<file path="src/rtl/sm83_fetch.sv">
// sm83_fetch -- instruction-byte prefetch stage for the SM83 core.
//
// Drives the instruction memory read address from the fetch PC. The returned
// byte (valid in the same cycle) is captured into a small FIFO together with
// its address. Entries are offered to the decoder over a valid/ready
// handshake. A redirect flushes the FIFO and restarts fetch at a new PC in a
// single cycle.
//
// Optional feature macro: FETCH_BYPASS_EN
//   When defined, an empty FIFO forwards the memory byte combinationally to
//   the decoder (zero fetch-to-valid latency). Bypassed bytes are never
//   counted in level.
//
// Parameters:
//   DEPTH     FIFO entries, power of two, 2..16
//   RESET_PC  fetch PC loaded on reset
//
// Ports:
//   clk          core clock, all state updates on posedge
//   rst_n        asynchronous active-low reset
//   en           fetch enable; low stops new fetches, FIFO still drains
//   mem_addr     instruction memory read address (fetch PC)
//   mem_data     byte at mem_addr, same cycle
//   redirect     flush FIFO and restart fetch at redirect_pc
//   redirect_pc  new fetch PC
//   op_valid     head entry available
//   op_data      head entry byte
//   op_pc        address of head entry byte
//   op_ready     decoder accepts head this cycle
//   level        current FIFO occupancy
module sm83_fetch #(
  parameter int          DEPTH    = 4,
  parameter logic [15:0] RESET_PC = 16'h0000
) (
  input  logic                           clk,
  input  logic                           rst_n,
  input  logic                           en,
  output logic [15:0]                    mem_addr,
  input  logic [7:0]                     mem_data,
  input  logic                           redirect,
  input  logic [15:0]                    redirect_pc,
  output logic                           op_valid,
  output logic [7:0]                     op_data,
  output logic [15:0]                    op_pc,
  input  logic                           op_ready,
  output logic [$clog2(DEPTH+1)-1:0]     level
);

  localparam int PW = $clog2(DEPTH);
  localparam int CW = $clog2(DEPTH+1);

  logic [15:0]   fetch_pc_q, fetch_pc_d;
  logic [PW-1:0] rd_ptr_q,   rd_ptr_d;
  logic [PW-1:0] wr_ptr_q,   wr_ptr_d;
  logic [CW-1:0] count_q,    count_d;

  logic [7:0]    entry_data_q [DEPTH];
  logic [15:0]   entry_pc_q   [DEPTH];

  logic fifo_valid;
  logic pop;
  logic push;
  logic bypass;
  logic bypass_take;

  assign fifo_valid = (count_q != '0);
  assign pop        = fifo_valid && op_ready;

`ifdef FETCH_BYPASS_EN
  // Empty FIFO: present the memory byte directly. If the decoder takes it,
  // the byte is consumed without ever entering the FIFO.
  assign bypass      = (count_q == '0) && en && !redirect;
  assign bypass_take = bypass && op_ready;
`else
  assign bypass      = 1'b0;
  assign bypass_take = 1'b0;
`endif

  // A full FIFO that is popping this cycle still has room for the new byte.
  assign push = en && !redirect && !bypass_take &&
                ((count_q < CW'(DEPTH)) || pop);

  always_comb begin
    fetch_pc_d = fetch_pc_q;
    rd_ptr_d   = rd_ptr_q;
    wr_ptr_d   = wr_ptr_q;
    count_d    = count_q;
    if (redirect) begin
      // Remaining entries are dropped; a pop this cycle still hands its
      // byte to the decoder, which is why pop is not gated by redirect.
      fetch_pc_d = redirect_pc;
      rd_ptr_d   = '0;
      wr_ptr_d   = '0;
      count_d    = '0;
    end else begin
      if (push || bypass_take) begin
        fetch_pc_d = fetch_pc_q + 16'd1;
      end
      if (push) begin
        wr_ptr_d = wr_ptr_q + PW'(1);
      end
      if (pop) begin
        rd_ptr_d = rd_ptr_q + PW'(1);
      end
      count_d = count_q + CW'(push) - CW'(pop);
    end
  end

  always_ff @(posedge clk or negedge rst_n) begin
    if (!rst_n) begin
      fetch_pc_q <= RESET_PC;
      rd_ptr_q   <= '0;
      wr_ptr_q   <= '0;
      count_q    <= '0;
    end else begin
      fetch_pc_q <= fetch_pc_d;
      rd_ptr_q   <= rd_ptr_d;
      wr_ptr_q   <= wr_ptr_d;
      count_q    <= count_d;
    end
  end

  // FIFO storage: one register pair per entry so every entry can be cleared
  // by the asynchronous reset.
  generate
    for (genvar gi = 0; gi < DEPTH; gi++) begin : g_entry
      logic [7:0]  entry_data_d;
      logic [15:0] entry_pc_d;
      logic        entry_we;

      assign entry_we = push && (wr_ptr_q == PW'(gi));

      always_comb begin
        entry_data_d = entry_data_q[gi];
        entry_pc_d   = entry_pc_q[gi];
        if (entry_we) begin
          entry_data_d = mem_data;
          entry_pc_d   = fetch_pc_q;
        end
      end

      always_ff @(posedge clk or negedge rst_n) begin
        if (!rst_n) begin
          entry_data_q[gi] <= 8'h00;
          entry_pc_q[gi]   <= 16'h0000;
        end else begin
          entry_data_q[gi] <= entry_data_d;
          entry_pc_q[gi]   <= entry_pc_d;
        end
      end
    end
  endgenerate

  assign mem_addr = fetch_pc_q;
  assign op_valid = fifo_valid || bypass;
  assign op_data  = bypass ? mem_data   : entry_data_q[rd_ptr_q];
  assign op_pc    = bypass ? fetch_pc_q : entry_pc_q[rd_ptr_q];
  assign level    = count_q;

endmodule

</file>
<file path="config.mk">
export PLATFORM = ihp-sg13g2
export DESIGN_NAME = sm83_fetch
export DESIGN_NICKNAME = d
export VERILOG_FILES = /design/src/rtl/sm83_fetch.sv
export SDC_FILE = /design/constraint.sdc
export NUM_CORES = 1
export LEC_CHECK = 0
export BUFFER_PORTS_ARGS = -buffer_cell sg13g2_buf_1
export CELL_PAD_IN_SITES_DETAIL_PLACEMENT = 0
export CELL_PAD_IN_SITES_GLOBAL_PLACEMENT = 1
export CORE_AREA = 20 20 183 186
export CTS_CLUSTER_DIAMETER = 80
export DETAILED_ROUTE_END_ITERATION = 12
export DIE_AREA = 0 0 203 206
export PLACE_DENSITY_LB_ADDON = 0.25
export SLEW_MARGIN = 20
export SYNTH_ARGS = -nofsm -noshare
export SYNTH_HDL_FRONTEND = slang
export SYNTH_SLANG_ARGS = --single-unit
</file>
<file path="constraint.sdc">
create_clock -name clk -period 1.2 [get_ports clk]
set_clock_uncertainty 0.15 [all_clocks]
set_input_delay 0.12 -clock clk [delete_from_list [all_inputs] [get_ports clk]]
set_output_delay 0.12 -clock clk [all_outputs]
set_load 0.05 [all_outputs]
</file>
* Word level (Yosys, flattened, before mapping) *
Index checks and enable logic that the tools add are counted.

cells by class
  eq/ne operators = 3
  reduce and logical (&&, ||, !) cells = 13
  bitwise logic cells = 1
  magnitude comparators = 2
  add/subtract/negate cells = 5
  multiplexer cells = 13

operators with widths
  cell                                                                   number
  16-bit 2-to-1 mux                                                      4
  16-bit binary-select mux with 2-bit select                             1
  16-bit by 1-bit adder with 16-bit output, second input constant        1
  8-bit binary-select mux with 2-bit select                              1
  8-bit 2-to-1 mux                                                       2
  2-bit 2-to-1 mux                                                       4
  1-bit logical AND                                                      7
  2-bit by 1-bit adder with 2-bit output, second input constant          2
  2-bit equality test, second input constant                             2
  2-bit nonzero test                                                     2
  3-bit by 1-bit adder with 3-bit output                                 1
  3-bit greater-or-equal comparator, second input constant               1
  3-bit less-than comparator, second input constant                      1
  3-bit 2-to-1 mux                                                       1
  2-bit inverter with 3-bit output                                       1
  3-bit nonzero test                                                     1
  3-bit by 1-bit subtractor with 3-bit output                            1
  2-bit by 1-bit equality test with 1-bit output, second input constant  1
  2-bit logical NOT                                                      1
  1-bit logical NOT                                                      1
  1-bit logical OR                                                       1

word-level totals
  register bits after elaboration = 119
  bits of input ports = 29
  logic and storage cells = 49
  output and inout bits = 44

* Longest topological paths before layout *
Gate-level depths: netlist (run 1).

  word-level depth = 7
  mapped depth = 8
  gate-level depth less buffers = 4

* Worst setup path before layout (run 1) *
Ideal clock, no wire load.

  kind = register to register
  start point = register count_q[2] (netlist: level[2])
  end point = register count_q[0] (netlist: level[0])
  path slack = -0.200 ns
  cell stages (with the launch flop) = 6
  path buffers = 1
  arrival time = 1.128 ns
  setup time = 0.122 ns
  cell sequence = dfrbpq_1 > buf_8 > or3_1 > nand2_1 > mux2_1 > mux2_1

on the way
  longest elaborated chain between the ends = 7

RTL lines
  element                                          RTL line  text
  start: declaration                               55        logic [CW-1:0] count_q, count_d;
  start signal: assignment                         119       count_q <= count_d;
  3-bit nonzero test (*)                           66        assign fifo_valid = (count_q != '0);
  named net op_valid                               42        output logic op_valid,
  1-bit logical AND (*)                            67        assign pop = fifo_valid && op_ready;
  1-bit logical OR                                 81        ((count_q < CW'(DEPTH)) || pop);
  1-bit logical AND                                80        assign push = en && !redirect && !bypass_take &&
  3-bit by 1-bit adder with 3-bit output           105       count_d = count_q + CW'(push) - CW'(pop);
  3-bit by 1-bit subtractor with 3-bit output (*)  105
  3-bit 2-to-1 mux (*)                             88        if (redirect) begin
  named net count_d[0]                             55

The timed path passes the listed nets; every way through them passes the cells marked *.
A chain may end at the register's enable or synchronous reset.

* Worst setup path after layout (run 1) *
  start point = register rd_ptr_q[0]
  end point = output port op_data[3]

on the way
  longest elaborated chain between the ends = 4

RTL lines
  element                                                 RTL line  text
  start: declaration                                      53        logic [PW-1:0] rd_ptr_q, rd_ptr_d;
  start signal: assignment                                117       rd_ptr_q <= rd_ptr_d;
  2-bit inverter with 3-bit output (not written as such)  156       assign op_data = bypass ? mem_data : entry_data_q[rd_ptr_q];
  8-bit binary-select mux with 2-bit select               156
  8-bit 2-to-1 mux (not written as such) (2 in series)    156
  end: declaration                                        43        output logic [7:0] op_data,

No other way between the ends. The select of a mux whose other input is x is not followed.

==> impl_metrics.csv, run 1 <==
group,metric,value,unit
run_status,outcome,"finished with violations",
run_status,violations,"max-fanout violations, negative setup slack",
timing,fin_crit,1.387,ns
synthesis,synth_comb_area_leader,"multiplexers",
synthesis,muxShareOfSynthArea,25.83,%
die,die_h,206,um
die,row_count,43,
detailed_routing,drcViolationCount,0,
die,die_area,41820,sq um
critical_path,arrival,1.12,ns
timing,fin_setup_tns,-3.829,ns
critical_path,start_kind,"flip-flop",
critical_path,critical_path_class,"flip-flop to primary output",
detailed_routing,drtIter0Drc,149,
power,ir_worst_vdd,7423,uV
layout,final_cell_mix,"102 x dfrbpq_1, 98 x mux2_1, 86 x buf_1",
layout,fillers,1343,
detailed_routing,wire_per_inst,31.09,um
synthesis,yosysUniqueCellTypes,32,
timing,setup_ws,-0.1866,ns
clock_network,cts_sinks,119,
detailed_routing,routed_wl,20.27,mm
grt,grt_max_degree,17,
timing,relSlewSlack,87.24,%
detailed_routing,drtPass1Iterations,4,
synthesis,synth_flop_cell,"dfrbpq_1",
run,drv_cap,0,
timing,tightest_slew,0.3201,ns
layout,syn_to_final_growth,40.29,%
critical_path,crit_fanout,7,
die,top_level_ports,73,
detailed_routing,dr_wl_metal3,9.453,mm
grt,track_usage,6.582,%
die,die_w,203,um
detailed_routing,avgViaCountPerCell,6.124,
synthesis,synth_nets,451,
synthesis,syn-instance-count,422,
clock_network,clockRootBuffer,"buf_8",
synthesis,synthXorXnorAreaFrac,1.671,%
grt,antenna_found_initial,0,
die,taps,0,
layout,drive_above_1_share,27.61,%
layout,layout_commonest_cell,"dfrbpq_1",
synthesis,syn_area_per_cell,24.71,sq um
grt,grt_overflow,0,
synthesis,yosysWarnings,1,
clock_network,cts_tree,"built",
clock_network,clk_latency,0.37,ns
critical_path,cp.required,0.93,ns
layout,fin_nets,672,
timing,drv_slew,0,
timing,drv_fanout,1,
place,gp_congestion,0.5232,
power,cellLeakagePower,0.8891,uW
timing,max_freq,0.7212,GHz
place,hpwl,14.82,mm
timing,final-setup-viol-count,24,
detailed_routing,via_count,3993,
critical_path,endpoint_kind,"primary output",
place,placed_cell_area,11980,sq um
detailed_routing,drtAntennaViolNets,0,
synthesis,netlist_area,10430,sq um
timing,min_period_over_period,115.6,%
timing,grt_setup_unrepaired,"yes",
place,portBuffers,72,
power,cellPowerDensity,1071,nW/um^2
detailed_routing,wl_metal4,114,um
clock_network,path_clk_slew,0.03,ns
clock_network,htreeDepth,5,
min_path,min_path_type,"input pin to flip-flop",
synthesis,synth-seq-area-share,55.92,%
layout,diodes,0,
power,finalPower,15670,uW
die,core-area,26450,sq um
die,start_util,39.42,%
clock_network,cts_made_buffers,49,
layout,utilization,55.30,%
layout,design_area,14630,sq um
synthesis,synthSimpleGateAreaFrac,8.580,%
synthesis,synth_compound_area_share,2.469,%
synthesis,ys_ff_latch,119,
grt,grt_pass1_wl,31.05,mm
detailed_routing,metal2_length,10.70,mm
timing,hold_viol_final,0,
clock_network,clock_path_buffers,3,
grt,grt_pass1_vias,4430,
[layer usage]
metal / up-vias / part of all wire [%] / global-route usage, %
Metal3: 32 / 47 / 11.08
Metal5: - / 0 / 0
Metal2: 1858 / 53 / 15.79
Metal1: 2103 / - / -
Metal4: 0 / 0.56 / 0
[cells by family (layout without fill, tap and decap cells)]
| kind of cell | count (synthesis) | after routing |
|---|---|---|
| DFF | 119 | 119 |
| buffers and inverters | 48 | 278 |
| xor gates and xnor gates | 12 | 12 |
| AOI/OAI and AO/OA | 26 | 26 |
| muxes | 122 | 122 |
| and+or+nand+nor | 95 | 95 |
[synthesized netlist by cell type (all sizes together) (6+ instances only)]
| cell | count | share of area, % |
|---|---|---|
| nand3 | 17 | 1.5 |
| dfrbpq | 119 | 56 |
| buf | 43 | 5.3 |
| mux2 | 98 | 17 |
| a22oi | 6 | 0.62 |
| nand4 | 10 | 1.0 |
| nor2 | 12 | 0.87 |
| o21ai | 16 | 1.4 |
| nand2 | 17 | 1.2 |
| nor2b | 12 | 1.1 |
| mux4 | 24 | 8.8 |
| xor2 | 8 | 1.1 |
[path summary, 6_finish.rpt]
path | start | end | slack [ns] | cells after the start
setup / recovery | rd_ptr_q[0] | op_data[3] | -0.19 | 4
hold / removal | en | wr_ptr_q[0] | 0.03 | 6
setup reg to reg | level[2] | mem_addr[15] | 0.01 | 7
hold reg to reg | entry_data_q[19] | entry_data_q[19] | 0.16 | 1
max in group asynchronous | rst_n | entry_data_q[7] | 0.52 | 3
min in group asynchronous | rst_n | level[1] | 0.05 | 1
[power by group]
group | internal [uW] | switching (uW) | total [uW]
sequential | 6810 | 393 | 7200
clock | 3980 | 1550 | 5540
combinational | 1670 | 1260 | 2930
total | 12500 | 3200 | 15700
[cell type report]
| type | count | area [sq um] | area share [%] |
|---|---|---|---|
| clock buffers | 51 | 1519 | 10.38 |
| clock inverters | 9 | 48.99 | 0.3349 |
| inverters | 5 | 27.22 | 0.1861 |
| multi-input cells | 255 | 4062 | 27.78 |
| flip-flops and latches | 119 | 5861 | 40.07 |
| repair buffers | 213 | 3108 | 21.25 |
[repair_timing]
action,4_1_cts,5_1_grt
resized for setup,39,43
endpoints found under the setup margin,41,120
hold buffers,25,0
pin swaps,0,13
setup buffers,5,16
endpoints found under the hold margin,51,0
[critical path: stages (launching register included)]
cell,delay (ns)
dfrbpq_2,0.20
buf_8,0.10
buf_16,0.09
mux4_1,0.25
buf_8,0.11
[state kept, by name, summed over array words and instances, names as in the netlist]
register / flops
entry_data_q: 32
entry_pc_q: 64
level: 3
mem_addr: 16
rd_ptr_q: 2
wr_ptr_q: 2
[through the flow]
stage | hold slack [ns] | setup slack, ns | instances
floorplan | 0.06701 | -0.07316 | 422
global placement | 0.1334 | -0.04539 | 546
detailed placement | 0.1358 | -0.1046 | 547
CTS | 0.01230 | -0.2193 | 637
global route | 0.007135 | -0.2823 | 652
finish | 0.02790 | -0.1866 | 652
No activity file was read; power rests on OpenSTA's default activity.
==> inputs of run 2 (changes only) <==
ABC_AREA = 1   (was not set)
CORE_AREA = 20 20 179 182   (was 20 20 183 186)
DIE_AREA = 0 0 199 202   (was 0 0 203 206)
==> impl_metrics.csv, run 2 <==
group,metric,value,unit
layout,drive_above_1_share,40.59,%
detailed_routing,routed_wl,23.96,mm
power,comb_power_share,20.8,%
die,die_h,202,um
synthesis,netlist_area,9932,sq um
layout,syn_to_final_growth,64.91,%
clock_network,clock_path_buffers,3,
detailed_routing,via_count,5165,
place,portBuffers,72,
grt,grt_max_degree,17,
layout,diodes,0,
layout,fin_nets,900,
timing,grt_setup_unrepaired,"yes",
critical_path,endpoint_kind,"flip-flop",
place,placed_cell_area,11950,sq um
clock_network,htreeDepth,5,
timing,hold_viol_final,0,
critical_path,cp.required,1.30,ns
place,gp_congestion,0.5516,
synthesis,synth_flop_cell,"dfrbpq_1",
min_path,min_path_type,"input pin to async pin",
synthesis,synth_area_leaders,"dfrbpq_1 59%, nand2_1 10%, o21ai_1 7.8%, a21oi_1 7.1%, a22oi_1 4.3%",
critical_path,rr_worst_depth,10,
synthesis,synthTopCellsByCount,"139 x nand2_1, 119 x dfrbpq_1, 85 x o21ai_1",
power,finalPower,15840,uW
layout,regMostFlops,"entry_pc_q",
synthesis,synth_top_area_share,58.70,%
run,drv_cap,0,
power,seq_power_share,43.8,%
synthesis,ys_ff_latch,119,
power,cellLeakagePower,0.7433,uW
run_status,violations,"max-fanout violations, negative setup slack",
layout,design_area,16380,sq um
grt,grt_overflow,0,
critical_path,r2r_slack,-0.30,ns
synthesis,syn_area_per_cell,16.20,sq um
die,row_count,42,
synthesis,synth.most_common_cell,"nand2_1",
clock_network,clk_latency,0.37,ns
timing,fin_crit,1.504,ns
die,core-area,25150,sq um
critical_path,r2r-end,"mem_addr[15]",
critical_path,reg2reg_from,"mem_addr[1]",
grt,antenna_found_initial,0,
die,top_level_ports,73,
synthesis,yosysUniqueCellTypes,21,
synthesis,yosysWarnings,1,
critical_path,crit_fanout,3,
clock_network,cts_tree,"built",
clock_network,cts_sinks,119,
grt,grt_pass1_vias,5352,
place,hpwl,15.90,mm
power,internal-power,12140,uW
layout,layout_commonest_cell,"dfrbpq_1",
clock_network,clockRootBuffer,"buf_8",
place,pre_cts_ws,-0.2025,ns
power,ir_worst_vdd,69410,uV
detailed_routing,drtIter0Drc,257,
layout,largest_reg_flops,64,
timing,drv_slew,0,
critical_path,worstSetupStartpoint,"mem_addr[1]",
power,cellPowerDensity,967.2,nW/um^2
timing,min_period_over_period,125.4,%
grt,grt_pass1_wl,34.48,mm
synthesis,syn-instance-count,613,
detailed_routing,drtAntennaViolNets,0,
die,die_w,199,um
timing,relSlewSlack,90.71,%
critical_path,critical_path_class,"flip-flop to flip-flop",
layout,final_cell_mix,"110 x dfrbpq_1, 104 x buf_1, 96 x nand2_2",
detailed_routing,wire_per_inst,27.17,um
clock_network,cts_made_buffers,49,
detailed_routing,drtPass1Iterations,4,
detailed_routing,drcViolationCount,0,
power,switchingPower,3697,uW
power,switching_share,23.34,%
clock_network,path_clk_slew,0.02,ns
timing,max_freq,0.6648,GHz
run_status,outcome,"finished with violations",
power,p_clk_share,35.4,%
synthesis,synth-seq-area-share,58.70,%
grt,track_usage,7.325,%
critical_path,worstSetupEndpoint,"mem_addr[15]",
die,taps,0,
synthesis,yosysTopAreaCell,"dfrbpq_1",
timing,setup_ws,-0.3043,ns
synthesis,synth_nets,642,
timing,tightest_slew,0.2329,ns
die,die_area,40200,sq um
critical_path,arrival,1.60,ns
timing,final-setup-viol-count,109,
timing,drv_fanout,1,
critical_path,start_kind,"flip-flop",
die,start_util,39.49,%
detailed_routing,avgViaCountPerCell,5.856,
## run 2: changes by cell type after synthesis, sizes merged, moves of 21 or more
cell / delta
mux2: -98
a21oi: +76
a22oi: +33
o21ai: +69
nor2: +21
mux4: -24
inv: +31
nand2: +124
## run 2: cell families (layout without fill, tap and decap cells)
family | Yosys count | after routing | synth area share [%]
flip-flops | 119 | 119 | 58.70
AND/OR/NAND/NOR | 204 | 204 | 15.79
XOR/XNOR | 5 | 5 | 0.7308
AO/OA/AOI/OAI | 204 | 204 | 19.43
buffers and inverters | 81 | 350 | 5.353
## run 2: area by class of cell
type                    instances  area, sq um
repair buffers                252         4492
flip-flops and latches        119         5846
clock buffers                  53         1533
clock inverters                 9        48.99
multi-input cells             413         4229
fillers                      1128         8769
inverters                      36        228.6
## run 2: power groups by stage
| stage | Sequential [uW] | Combinational, uW | Clock (uW) |
|---|---|---|---|
| 2_1_floorplan | 6900 | 1320 | 0 |
| 3_3_place_gp | 6840 | 2510 | 0 |
| 3_5_place_dp | 6850 | 2550 | 0 |
| 4_1_cts | 6830 | 2760 | 5610 |
| 5_1_grt | 7010 | 3520 | 5840 |
| 6_report | 6940 | 3290 | 5600 |
## run 2: worst min-delay path by stage
stage	cells after the start	start	endpoint
after global placement	2	entry_data_q[12]	entry_data_q[12]
after global routing	2	rst_n	entry_pc_q[16]
after CTS	2	rst_n	entry_pc_q[3]
after floorplan	0	rst_n	entry_data_q[0]
after detailed placement	2	entry_data_q[31]	entry_data_q[31]
final	2	rst_n	entry_pc_q[16]
## run 2: metrics by stage
| stage | cells | utilization [%] | setup TNS (ns) | hold slack (ns) |
|---|---|---|---|---|
| after floorplan | 613 | - | -2.526 | 0.06701 |
| after global placement | 762 | 47.51 | -1.036 | 0.1257 |
| after detailed placement | 762 | 47.51 | -4.860 | 0.1296 |
| after CTS | 863 | 57.36 | -5.912 | 0.02933 |
| after global routing | 882 | 65.13 | -17.85 | 0.04344 |
| final | 882 | 65.13 | -8.740 | 0.03372 |
## run 2: timing repair
action,4_1_cts,5_1_grt
setup endpoints to repair,112,133
resized for setup,69,233
hold endpoints to repair,50,0
setup buffers,16,27
pin swaps,20,36
hold buffers,26,0
## run 2: metal layers
metal | global-route usage [%] | share of wire, % | routed length (um)
Metal4 | 0.2936 | 1.4 | 339
Metal2 | 17.10 | 54 | 12970
Metal3 | 12.38 | 44 | 10650
Metal5 | 0 | 0 | 0
## run 2: worst max-delay path, stage by stage, from the launching register on
cell and delay (ns):
dfrbpq_2 0.18, nand2_2 0.06, nor3_2 0.09, nand4_1 0.17, nor3_2 0.13, nand4_1 0.19
nor3_2 0.14, buf_1 0.10, nand3_1 0.07, nand3_1 0.06, nand2_1 0.05
==> inputs of run 3 (changes only) <==
CORE_AREA = 20 20 177 180   (was 20 20 179 182)
DIE_AREA = 0 0 197 200   (was 0 0 199 202)
==> impl_metrics.csv, run 3 (same netlist as run 2, synthesis figures left out) <==
group,metric,value,unit
run_status,outcome,"finished with violations",
run_status,violations,"max-fanout violations, negative setup slack",
grt,track_usage,7.706,%
detailed_routing,drtAntennaViolNets,0,
critical_path,crit_fanout,3,
min_path,min_path_type,"input pin to flip-flop",
die,die_h,200,um
layout,fillers,1079,
critical_path,endpoint_kind,"flip-flop",
critical_path,start_kind,"flip-flop",
layout,regMostFlops,"entry_pc_q",
die,taps,0,
detailed_routing,avgViaCountPerCell,5.952,
power,switchingPower,3680,uW
detailed_routing,drtPass1Iterations,4,
grt,grt_pass1_wl,35.12,mm
place,portBuffers,72,
layout,seq_area,5844,sq um
grt,grt_pass1_vias,5450,
layout,fin_nets,898,
layout,drive_above_1_share,38.86,%
critical_path,arrival,1.57,ns
critical_path,rr_worst_depth,11,
critical_path,critical_path_class,"flip-flop to flip-flop",
layout,stdcell_count,880,
clock_network,clock_path_buffers,3,
grt,antenna_found_initial,0,
timing,fin_crit,1.471,ns
clock_network,clk_latency,0.37,ns
grt,grt_overflow,0,
timing,relSlewSlack,87.05,%
min_path,min_path_cells,6,
die,die_w,197,um
power,cellLeakagePower,0.6933,uW
die,start_util,40.95,%
power,internal-power,12150,uW
die,die_area,39400,sq um
layout,utilization,66.87,%
clock_network,clockRootBuffer,"buf_8",
detailed_routing,drtIter0Drc,218,
power,p_clk_share,35.4,%
layout,syn_to_final_growth,63.28,%
detailed_routing,routed_wl,23.87,mm
run,drv_cap,0,
detailed_routing,wl_metal4,606,um
clock_network,cts_sinks,119,
layout,final_cell_mix,"111 x dfrbpq_1, 98 x buf_8, 96 x nand2_1",
timing,tightest_slew,0.3248,ns
layout,layout_commonest_cell,"dfrbpq_1",
grt,grt_max_degree,17,
power,ir_worst_vdd,10060,uV
die,core-area,24250,sq um
timing,drv_fanout,1,
clock_network,cts_made_buffers,49,
clock_network,path_clk_slew,0.02,ns
timing,fin_hold_ws,0.06149,ns
power,finalPower,15830,uW
place,place_inst,762,
timing,final-setup-viol-count,33,
detailed_routing,metal2_length,12.81,mm
layout,largest_reg_flops,64,
timing,min_period_over_period,122.6,%
clock_network,cts_tree,"built",
layout,diodes,0,
place,hpwl,15.90,mm
power,switching_share,23.25,%
power,seq_power_share,43.8,%
detailed_routing,wire_per_inst,27.13,um
timing,drv_slew,0,
die,row_count,41,
power,comb_power_share,20.8,%
timing,grt_setup_unrepaired,"yes",
detailed_routing,drcViolationCount,0,
timing,fin_setup_tns,-6.602,ns
die,top_level_ports,73,
critical_path,cp.required,1.30,ns
timing,max_freq,0.6798,GHz
detailed_routing,via_count,5238,
timing,setup_ws,-0.2711,ns
layout,multiInputGateArea,4155,sq um
place,gp_congestion,0.5371,
clock_network,htreeDepth,5,
detailed_routing,dr_wl_metal3,10.45,mm
power,cellPowerDensity,976.0,nW/um^2
timing,hold_viol_final,0,
## run 3: power by group through the flow
stage | Combinational [uW] | Clock, uW | Sequential (uW)
floorplan | 1320 | 0 | 6900
global placement | 2530 | 0 | 6830
detailed placement | 2560 | 0 | 6850
CTS | 2880 | 5640 | 6840
global route | 3510 | 5850 | 6990
finish | 3290 | 5610 | 6930
## run 3: worst max-delay path, cell delays in order (launching register included)
cell and delay, ns:
dfrbpq_2 0.19, nand2_2 0.06, nor3_2 0.09, nand4_1 0.17, nor3_2 0.12, nand4_1 0.12, buf_2 0.11, nor3_2 0.12
nand2_2 0.09, nand2_2 0.04, nand3_1 0.07, nand2_1 0.04
## run 3: repair_timing
item                                    4_1_cts  5_1_grt
hold buffers                                 25        0
endpoints found under the hold margin        53        0
setup buffers                                21       21
resized for setup                            83      181
pin swaps                                    25       33
endpoints found under the setup margin      111      114
## run 3: final cells by class
class	count	area share, %
inverter	36	1.454
sequential	119	36.04
multi-input combinational	413	25.62
timing repair buffer	250	27.13
clock inverter	9	0.3021
clock buffer	53	9.454
## run 3: path summary, 6_finish.rpt
kind	slack, ns	startpoint	to
max in group asynchronous	0.56	rst_n	entry_pc_q[1]
worst min register to register	0.14	entry_pc_q[28]	entry_pc_q[28]
min in group asynchronous	0.14	rst_n	entry_pc_q[35]
worst max-delay path	-0.27	mem_addr[1]	mem_addr[15]
worst max register to register	-0.27	mem_addr[1]	mem_addr[15]
worst min-delay path	0.06	op_ready	rd_ptr_q[0]
## run 3: stage by stage
stage / setup slack, ns / cell area (sq um)
after floorplan: -0.5076 / 10180
after global placement: -0.1811 / 12150
after CTS: -0.2570 / 14830
after global routing: -0.3581 / 16220
final: -0.2711 / 16220
after detailed placement: -0.2471 / 12150
## run 3: metal layers
| layer | GRT usage, % | part of all wire [%] | vias to the layer above |
|---|---|---|---|
| Metal5 | 0 | 0 | - |
| Metal4 | 0.08014 | 2.5 | 0 |
| Metal3 | 12.81 | 44 | 103 |
| Metal2 | 18.61 | 54 | 2430 |
| Metal1 | - | - | 2705 |
